$ cat src/rtl/ioram_port_arbiter.sv
// Single-port IORAM arbiter between the CPU memory stage and the VGA scanout reader.
// CPU has priority; a run-length counter forces one VGA grant after MAX_CPU_RUN CPU grants.
module ioram_port_arbiter #(
    parameter int ADDR_W      = 14,
    parameter int DATA_W      = 8,
    parameter int MAX_CPU_RUN = 4
) (
    input  logic              clk,
    input  logic              rst,
    input  logic              cpu_req,
    input  logic              cpu_we,
    input  logic [ADDR_W-1:0] cpu_addr,
    input  logic [DATA_W-1:0] cpu_wdata,
    output logic              cpu_stall,
    output logic [DATA_W-1:0] cpu_rdata,
    output logic              cpu_rvalid,
    input  logic              vga_req,
    input  logic [ADDR_W-1:0] vga_addr,
    output logic [DATA_W-1:0] vga_rdata,
    output logic              vga_rvalid,
    output logic [ADDR_W-1:0] ram_addr,
    output logic              ram_we,
    output logic [DATA_W-1:0] ram_wdata,
    input  logic [DATA_W-1:0] ram_rdata
);

    localparam int CNT_W = 4;
    localparam logic [CNT_W-1:0] RUN_MAX = CNT_W'(MAX_CPU_RUN);

    typedef enum logic [1:0] {
        OWN_NONE = 2'd0,
        OWN_CPU  = 2'd1,
        OWN_VGA  = 2'd2
    } owner_t;

    owner_t            rd_owner_reg, rd_owner_next;
    logic [CNT_W-1:0]  run_cnt_reg, run_cnt_next;
    logic              force_vga, gnt_cpu, gnt_vga;
    logic [DATA_W-1:0] cpu_rdata_reg, vga_rdata_reg;
    logic              cpu_rvalid_reg, vga_rvalid_reg;

    always_comb begin
        force_vga = vga_req & (run_cnt_reg == RUN_MAX);
        gnt_cpu   = cpu_req & ~force_vga;
        gnt_vga   = vga_req & ~gnt_cpu;
    end

    // State register: read owner for the data returning next cycle, plus CPU run length.
    always_ff @(posedge clk or posedge rst) begin
        if (rst) begin
            rd_owner_reg <= OWN_NONE;
            run_cnt_reg  <= '0;
        end else begin
            rd_owner_reg <= rd_owner_next;
            run_cnt_reg  <= run_cnt_next;
        end
    end

    always_comb begin
        rd_owner_next = OWN_NONE;
        if (gnt_cpu && !cpu_we) begin
            rd_owner_next = OWN_CPU;
        end else if (gnt_vga) begin
            rd_owner_next = OWN_VGA;
        end

        run_cnt_next = '0;
        if (gnt_cpu && vga_req) begin
            run_cnt_next = (run_cnt_reg == RUN_MAX) ? run_cnt_reg : run_cnt_reg + 1'b1;
        end
    end

    // Write enable is additionally gated by rst so nothing lands in RAM while reset is held.
    always_comb begin
        cpu_stall = cpu_req & ~gnt_cpu;
        ram_addr  = '0;
        ram_we    = 1'b0;
        ram_wdata = '0;
        if (gnt_cpu) begin
            ram_addr  = cpu_addr;
            ram_we    = cpu_we & ~rst;
            ram_wdata = cpu_wdata;
        end else if (gnt_vga) begin
            ram_addr  = vga_addr;
        end
    end

    always_ff @(posedge clk or posedge rst) begin
        if (rst) begin
            cpu_rdata_reg  <= '0;
            vga_rdata_reg  <= '0;
            cpu_rvalid_reg <= 1'b0;
            vga_rvalid_reg <= 1'b0;
        end else begin
            cpu_rvalid_reg <= (rd_owner_reg == OWN_CPU);
            vga_rvalid_reg <= (rd_owner_reg == OWN_VGA);
            if (rd_owner_reg == OWN_CPU) begin
                cpu_rdata_reg <= ram_rdata;
            end
            if (rd_owner_reg == OWN_VGA) begin
                vga_rdata_reg <= ram_rdata;
            end
        end
    end

    assign cpu_rdata  = cpu_rdata_reg;
    assign cpu_rvalid = cpu_rvalid_reg;
    assign vga_rdata  = vga_rdata_reg;
    assign vga_rvalid = vga_rvalid_reg;

endmodule

$ cat config.mk
export PLATFORM = asap7
export DESIGN_NAME = ioram_port_arbiter
export DESIGN_NICKNAME = d
export VERILOG_FILES = /design/src/rtl/ioram_port_arbiter.sv
export SDC_FILE = /design/constraint.sdc
export NUM_CORES = 1
export LEC_CHECK = 0
export ABC_AREA = 1
export CAP_MARGIN = 20
export CELL_PAD_IN_SITES_DETAIL_PLACEMENT = 1
export CELL_PAD_IN_SITES_GLOBAL_PLACEMENT = 1
export CORE_ASPECT_RATIO = 0.8
export CORE_MARGIN = 1
export CORE_UTILIZATION = 41
export CORNER = TC
export CTS_CLUSTER_SIZE = 28
export DETAILED_ROUTE_END_ITERATION = 12
export DONT_BUFFER_PORTS = 1
export HOLD_SLACK_MARGIN = 6.0
export PLACE_DENSITY = 0.81
export SLEW_MARGIN = 20
export SYNTH_ARGS = -nofsm -noshare
export SYNTH_HDL_FRONTEND = slang
export SYNTH_SLANG_ARGS = --single-unit
$ cat constraint.sdc
# times in ps, capacitances in fF
create_clock -name clk -period 260 [get_ports clk]
set_clock_uncertainty 20 [all_clocks]
set_input_delay 26 -clock clk [delete_from_list [all_inputs] [get_ports clk]]
set_output_delay 26 -clock clk [all_outputs]
set_load 3 [all_outputs]
* Yosys cells after proc, flatten, opt, wreduce, memory -nomap -nowiden *
Index checks and enable logic that the tools add are counted.

word-level totals
  register bits = 24
  input bits = 49
  output and inout bits = 42

operators by class
  add/sub/neg operators = 1
  equal/unequal tests = 4
  multiplexer cells = 8
  bitwise operators = 8
  reductions and logical operators = 3

operator list
  operator                                       number
  two-way mux 14 bit                             2
  two-way mux 4 bit                              2
  two-way mux 8 bit                              1
  AND 1 bit                                      5
  adder 4 x 1 -> 4 bit, second input constant    1
  == test 4 x 3 -> 1 bit, second input constant  1
  two-way mux 2 bit                              2
  inverter 1 bit                                 3
  == test 2 x 1 -> 1 bit, second input constant  1
  == test 2 bit, second input constant           1
  logical AND 1 bit                              2
  inequality test 2 bit, second input constant   1
  zero test 1 bit                                1
  two-way mux 1 bit                              1

* Depth between registers and ports, before layout *
Gate-level depths: netlist of run 1.

  word-level depth = 8
  mapped depth = 7
  mapped depth without buffers = 6

* Worst setup path after synthesis of run 1 *
OpenSTA, ideal clock, no wires.

  kind = reg-to-output
  from = register run_cnt_reg[0]
  to = output ram_addr[10]
  arrival = 224.0 ps
  data required time = 214.0 ps
  setup slack = -10.0 ps
  stages on the path, launching flop included = 7
  path buffers = 1
  path through = DFFASRHQNx1 -> NAND2x2 -> NOR2x2 -> AOI21x1 -> BUFx6f -> NAND2x1 -> NAND2x2

on the way
  longest elaborated chain between the ends = 8

RTL lines
  what                        line  source
  from (decl)                 37    logic [CNT_W-1:0] run_cnt_reg, run_cnt_next;
  from (signal assigned)      55    run_cnt_reg <= run_cnt_next;
  == test 4 x 3 -> 1 bit (*)  43    force_vga = vga_req & (run_cnt_reg == RUN_MAX);
  AND 1 bit (*)               43
  inverter 1 bit (*)          44    gnt_cpu = cpu_req & ~force_vga;
  AND 1 bit (*)               44
  inverter 1 bit              45    gnt_vga = vga_req & ~gnt_cpu;
  AND 1 bit                   45
  two-way mux 14 bit          83    end else if (gnt_vga) begin
  two-way mux 14 bit (*)      79    if (gnt_cpu) begin
  to (decl)                   21    output logic [ADDR_W-1:0] ram_addr,

Mark *: on every way between the ends. The rest lies on a longest branch, timed or not.

* Worst setup path in the final report of run 1 *
  from = register run_cnt_reg[0]
  to = output ram_addr[6]

Same word-level chain as after synthesis.

==> results.tsv, run 1 <==
stage	metric	value	unit
floorplan	initial core utilization	0.426	
outcome	failing checks	negative setup slack	
placement	DP Worst Slack	5.13	ps
timing	final setup fails	23	
final_layout	share of cells above drive strength 1	0.388	
timing	f_max	3200	MHz
yosys	area leader, netlist	DFFASRHQNx1	
yosys	#FFs+latches synth	24	
clocking	Worst-path clk slew	39	ps
final_layout	fin nets	290	
yosys	cells after synthesis	159	
setup_path	CP Max Fanout	26	
clocking	worst skew pair latency	49	ps
drt	antenna viol nets, final	0	
floorplan	core area	49.3	um2
setup_path	worst setup path category	reg2out	
setup_path	Req. time, crit path	214	ps
clocking	clk sinks	24	
outcome	status	finished with violations	
setup_path	Crit path arrival time	267	ps
clocking	CTS root buf	BUFx2	
setup_path	CP Launch Type	register	
drt	Detailed Routing Iterations Pass 1	2	
placement	DP HPWL	387	um
drt	Detailed Route WL	528	um
timing	Worst Max-Slew Pin Slew	104	ps
timing	post-route minimum period	313	ps
clocking	CTS tree	built	
yosys	sequential area share after synthesis	0.433	
placement	input/output buffers	0	
floorplan	Die Area	84.0	um2
yosys	synth unique cells	19	
final_layout	Ant. Diodes	0	
timing	WHS	8.24	ps
global_route	gr usage total	0.0789	
drt	DR vias	1621	
global_route	vias in the first global route	1784	
drt	DRT iter0 DRCs	26	
global_route	gr ovfl total	0	
final_layout	finished layout cell area	27.8	um2
yosys	area share of the leading cell type in the synthesized netlist	0.433	
drt	M2 wire length	153	um
yosys	Mean Syn Cell Area	0.132	um2
global_route	global-route wire length before repair	831	um
drt	M3 routed WL	278	um
drt	routed length per instance	1.85	um
power_and_ir_drop	VDD IR-drop max	3730	uV
floorplan	floorplan row count	23	
final_layout	post-layout util	0.563	
timing	Final Max Slew Viols	0	
clocking	Clock Path Buffers	2	
drt	DRC	0	
floorplan	Die H	8.40	um
yosys	Yosys warning total	1	
floorplan	DIE WIDTH	10	um
timing	Final period util	1.20	
yosys	Post-Syn Area	21.0	um2
drt	DR WL M4	51	um
timing	RSZ-0062 raised after global routing	true	
clocking	CTS Buf Count	3	
setup_path	Setup crit end kind	output port	
placement	DP Area	23.3	um2
timing	Worst slew margin	0.676	
yosys	top cells by area, synth	DFFASRHQNx1, NAND2x1, NOR2x1	
flow_run	max-cap violations	0	
final_layout	P&R area growth vs syn	32.3	%
placement	RePlAce Congestion	0.535	
power_and_ir_drop	Pwr Density	9110	nW/um2
power_and_ir_drop	Total Power	0.000253	W
worst_hold_path	worst hold path class	in2reg	
timing	Fin. Hold Viols	0	
clocking	htree depth	1	
global_route	largest net degree at the start of global routing	27	
drt	routed vias/inst	5.67	
power_and_ir_drop	Static Leak	18.2	nW
floorplan	IO Pins	91	
timing	fin worst setup slack	-52.9	ps
==> cell usage after synthesis <==
cell type	n
AND2x2	12
AND3x1	1
AND3x2	1
AND3x4	1
AO21x1	16
AOI21x1	2
BUFx3	2
BUFx6f	3
DFFASRHQNx1	24
INVx1	24
NAND2x1	36
NAND2x2	10
NOR2x1	21
NOR2x2	1
OR2x4	1
OR3x1	1
TIEHIx1	1
XNOR2x2	1
XOR2x2	1
==> power breakdown <==
| group | switching, W | leakage (nW) | internal, W |
|---|---|---|---|
| Clock | 0.0000341 | 0.281 | 0.0000136 |
| Combinational | 0.0000566 | 14.0 | 0.0000420 |
| Sequential | 0.0000102 | 3.93 | 0.0000964 |
==> cell type report <==
| class | count | area [um2] |
|---|---|---|
| tie cells | 24 | 1.05 |
| clock buffers | 3 | 0.219 |
| inverters | 24 | 1.05 |
| repair buffers | 59 | 4.62 |
| clock inverters | 1 | 0.0729 |
| fillers | 385 | 21.5 |
| flip-flops and latches | 24 | 9.10 |
| well taps | 46 | 1.34 |
| multi-input cells | 105 | 10.3 |
==> logic make-up after synthesis <==
logic type | synth area share
xor+xnor | 0.0153
simple gates | 0.392
flops | 0.433
other cells | 0.00208
compound gates | 0.0778
buf+inv | 0.0792
==> worst max-delay path: stages, from the launching register on <==
cell         delay, ps
DFFASRHQNx1         86
NAND2x2             25
NOR2x2              14
AOI21x1             16
BUFx10              31
NAND2x1             19
NAND2x2             19
==> metal layers <==
layer / vias to the layer above / global-route usage / share of wire
M1: 606 / - / -
M7: - / 0 / 0
M6: 0 / 0 / 0
M4: 65 / 0.0384 / 0.097
M2: 830 / 0.129 / 0.29
M5: 0 / 0.0411 / 0.083
M3: 120 / 0.177 / 0.53
==> cell usage in the layout, fill, tap and decap left out <==
master and instances:
INVx1 24, INVx3 1, NOR2x1 21, BUFx2 56, OR2x4 1, AND2x4 1, XOR2x2 1, NAND2x2 11
XNOR2x2 1, OR3x1 1, AOI21x1 2, AND2x2 11, AND3x2 2, BUFx6f 2, AO21x1 16, BUFx10 1
AND3x4 1, BUFx3 3, NAND2x1 35, TIEHIx1 24, DFFASRHQNx1 24, NOR2x2 1
==> stage by stage <==
step | cells | TNS (ps)
CTS | 285 | -1101
detailed placement | 227 | 0
global route | 286 | -1335
floorplan | 182 | -75.4
finish | 286 | -1099
global placement | 227 | 0
==> final timing paths <==
| path | cells past startpoint | slack (ps) | end | from |
|---|---|---|---|---|
| max | 6 | -53 | ram_addr[6] | run_cnt_reg[0] |
| min | 4 | 8 | vga_rdata[4] | ram_rdata[4] |
| max reg2reg | 6 | 8 | rd_owner_reg[0] | run_cnt_reg[0] |
| min reg2reg | 2 | 58 | vga_rdata[4] | vga_rdata[4] |
| max in group asynchronous | 5 | 163 | vga_rdata[4] | rst |
| min in group asynchronous | 5 | 25 | cpu_rdata[3] | rst |
==> repair_timing <==
| item | in CTS | in global routing |
|---|---|---|
| hold endpoints to repair | 46 | 0 |
| resized for setup | 1 | 3 |
| setup buffers | 1 | 1 |
| hold buffers | 53 | 0 |
| pin swaps | 4 | 3 |
| endpoints found under the setup margin | 23 | 24 |
Note: power is estimated with default switching activity, not from simulation.
==> run 2: changes to the inputs <==
--- a/config.mk
+++ b/config.mk
@@ -5,7 +5,7 @@
 export SDC_FILE = /design/constraint.sdc
 export NUM_CORES = 1
 export LEC_CHECK = 0
-export ABC_AREA = 1
+export ABC_AREA = 0
 export CAP_MARGIN = 20
 export CELL_PAD_IN_SITES_DETAIL_PLACEMENT = 1
 export CELL_PAD_IN_SITES_GLOBAL_PLACEMENT = 1
@@ -16,6 +16,7 @@
 export CTS_CLUSTER_SIZE = 28
 export DETAILED_ROUTE_END_ITERATION = 12
 export DONT_BUFFER_PORTS = 1
+export GPL_ROUTABILITY_DRIVEN = 1
 export HOLD_SLACK_MARGIN = 6.0
 export PLACE_DENSITY = 0.81
 export SLEW_MARGIN = 20
==> run 2 against run 1 <==
  * The run still ends with negative setup slack unresolved
  * Die area fell by 3.9%
  * Sequential power barely moved
  * Global-route usage rose by 1.9 points
  * Cell count fell by 7.3%
  * Power fell by 6.8%
  * Via count rose by 13%
  * Largest power group unchanged
  * Highest routed layer unchanged
==> results.tsv, run 2 <==
stage	metric	value	unit	change
outcome	status	finished with violations		
outcome	failing checks	negative setup slack		
drt	M2 wire length	203	um	+33%
final_layout	most frequent cells in the layout	BUFx2, INVx1, DFFASRHQNx1, TIEHIx1		
yosys	Yosys warning total	1		unchanged
yosys	sequential area share after synthesis	0.456		+0.0228
setup_path	Crit path arrival time	245	ps	-22 ps
setup_path	Worst R2R Path Depth	5		-1
placement	RePlAce Congestion	0.568		+6.2%
drt	antenna viol nets, final	0		unchanged
global_route	gr ovfl total	0		unchanged
setup_path	CP Launch Point	run_cnt_reg[3]		
floorplan	DIE WIDTH	9.80	um	-2.0%
worst_hold_path	worst hold path class	in2reg		
timing	fin worst setup slack	-31.4	ps	+21.6 ps
final_layout	most common cell after layout, fill and taps aside	BUFx2		
final_layout	P&R area growth vs syn	32.0	%	
global_route	largest net degree at the start of global routing	26		-3.7%
clocking	htree depth	1		unchanged
global_route	vias in the first global route	1893		+6.1%
timing	Worst slew margin	0.783		+0.107
drt	DRT iter0 DRCs	45		+73%
timing	final setup fails	24		+4.3%
yosys	area share of the leading cell type in the synthesized netlist	0.456		+0.0228
floorplan	core area	45.9	um2	-7.0%
floorplan	Die H	8.24	um	-1.9%
setup_path	end point of the critical path	ram_addr[8]		
timing	Final Max Slew Viols	0		unchanged
clocking	CTS Buf Count	3		unchanged
timing	f_max	3430	MHz	+7.4%
floorplan	Die Area	80.7	um2	-3.9%
clocking	clk sinks	24		unchanged
clocking	Clock Path Buffers	2		unchanged
worst_hold_path	HP Start	cpu_req		
power_and_ir_drop	VDD IR-drop max	2610	uV	-30%
final_layout	finished layout cell area	26.3	um2	-5.2%
yosys	Mean Syn Cell Area	0.134	um2	+1.4%
yosys	area leader, netlist	DFFASRHQNx1		
clocking	worst skew pair latency	49	ps	about the same
drt	DR WL M4	83	um	+63%
setup_path	reg2reg end	run_cnt_reg[2]		
drt	DRC	0		unchanged
flow_run	max-cap violations	0		unchanged
setup_path	Reg2Reg Launch Point	run_cnt_reg[0]		
timing	Fin Setup TNS	-581	ps	+518 ps
setup_path	worst setup path category	reg2out		
setup_path	worst reg2reg setup slack	4	ps	-4 ps
final_layout	fin nets	272		-6.2%
power_and_ir_drop	Pwr Density	8950	nW/um2	-1.7%
timing	post-route minimum period	291	ps	-21.6 ps
global_route	gr usage total	0.0979		+0.0190
floorplan	floorplan row count	22		-4.3%
yosys	synth unique cells	19		unchanged
yosys	cells after synthesis	149		-6.3%
setup_path	CP Launch Type	register		
yosys	Synth top cells by count	INVx1, DFFASRHQNx1, AND2x2		
placement	DP Area	21.8	um2	-6.3%
drt	routed length per instance	2.42	um	+31%
final_layout	Ant. Diodes	0		unchanged
setup_path	Setup crit end kind	output port		
yosys	ys flop type	DFFASRHQNx1		
drt	Detailed Routing Iterations Pass 1	4		+2
setup_path	Req. time, crit path	214	ps	about the same
drt	routed vias/inst	6.90		+22%
clocking	CTS tree	built		
yosys	Post-Syn Area	19.9	um2	-5.0%
timing	RSZ-0062 raised after global routing	true		
drt	DR vias	1828		+13%
yosys	top cells by area, synth	DFFASRHQNx1, OA21x2, AO32x1		
drt	M3 routed WL	303	um	+9.0%
timing	Final period util	1.12		-0.0830
yosys	#FFs+latches synth	24		unchanged
yosys	most frequent cell after synthesis	INVx1		
floorplan	IO Pins	91		unchanged
timing	Fin. Hold Viols	0		unchanged
placement	DP HPWL	398	um	+2.8%
drt	Detailed Route WL	641	um	+21%
power_and_ir_drop	Static Leak	19.1	nW	+5.0%
setup_path	CP Max Fanout	7		-73%
clocking	CTS root buf	BUFx2		
placement	input/output buffers	0		unchanged
clocking	Worst-path clk slew	39	ps	about the same
final_layout	share of cells above drive strength 1	0.471		+0.0831
floorplan	initial core utilization	0.435		+0.00892
timing	Worst Max-Slew Pin Slew	69.4	ps	-34.3 ps
global_route	global-route wire length before repair	994	um	+20%
yosys	ys async rst share	1.00		unchanged
-- run 2: metal layers --
layer | vias to the layer above | GRT usage | part of all wire
M1 | 643 | - | -
M2 | 942 | 0.191 | 0.32
M3 | 188 | 0.203 | 0.47
M4 | 55 | 0.0452 | 0.13
M5 | 0 | 0.0392 | 0.081
M6 | 0 | 0 | 0
M7 | - | 0 | 0
-- run 2: worst min-delay path by stage --
stage | cells after the start | endpoint | slack (ps)
after floorplan | 2 | rd_owner_reg[0] | 13
after global placement | 1 | run_cnt_reg[1] | 9
after detailed placement | 1 | run_cnt_reg[3] | 10
after CTS | 4 | rd_owner_reg[0] | 8
after global routing | 4 | rd_owner_reg[0] | 6
final | 4 | rd_owner_reg[0] | 9
-- run 2: critical path: stages (launching register included) --
cell         delay (ps)
DFFASRHQNx1          73
INVx2                20
OR4x2                57
AO32x1               46
-- run 2: timing repair --
action / 4_1_cts / 5_1_grt
setup buffers: 6 / 1
hold buffers: 41 / 0
gates resized for setup: 9 / 2
pin swaps: 19 / 14
endpoints found under the hold margin: 46 / 0
setup endpoints to repair: 24 / 26
gates cloned: 4 / 0
-- run 2: logic make-up (layout without fill, tap and decap cells) --
| kind of cell | count (synthesis) | count (layout) | share of synthesized area |
|---|---|---|---|
| simple gates | 52 | 55 | 0.234 |
| flops | 24 | 24 | 0.456 |
| xor+xnor | 2 | 2 | 0.0161 |
| other cells | 1 | 24 | 0.00219 |
| buf+inv | 37 | 82 | 0.105 |
| compound gates | 33 | 34 | 0.186 |
-- run 2: stage by stage --
step	worst slack, ps	instances	utilization	total power, W	hold slack [ps]
2_1_floorplan	9.45	172	-	0.000177	13.0
3_3_place_gp	11.9	211	0.475	0.000179	9.47
3_5_place_dp	5.23	211	0.475	0.000181	10.5
4_1_cts	-29.8	265	0.572	0.000234	7.60
5_1_grt	-39.7	265	0.574	0.000243	6.45
6_report	-31.4	265	0.574	0.000236	8.76
-- run 2: report_power, final --
part	switching (W)	leakage (nW)	internal [W]
registers	0.00000471	4.23	0.000103
clock network	0.0000313	0.205	0.0000121
logic	0.0000501	14.7	0.0000343
total	0.0000861	19.1	0.000150
-- run 2: final cells by class --
type                       instances  area [um2]
fill                             350        19.5
multi-input combinational         91        9.39
sequential                        24        9.10
timing repair buffer              53        4.13
tap                               44        1.28
inverter                          26        1.17
tie                               24        1.05
clock buffer                       3       0.219
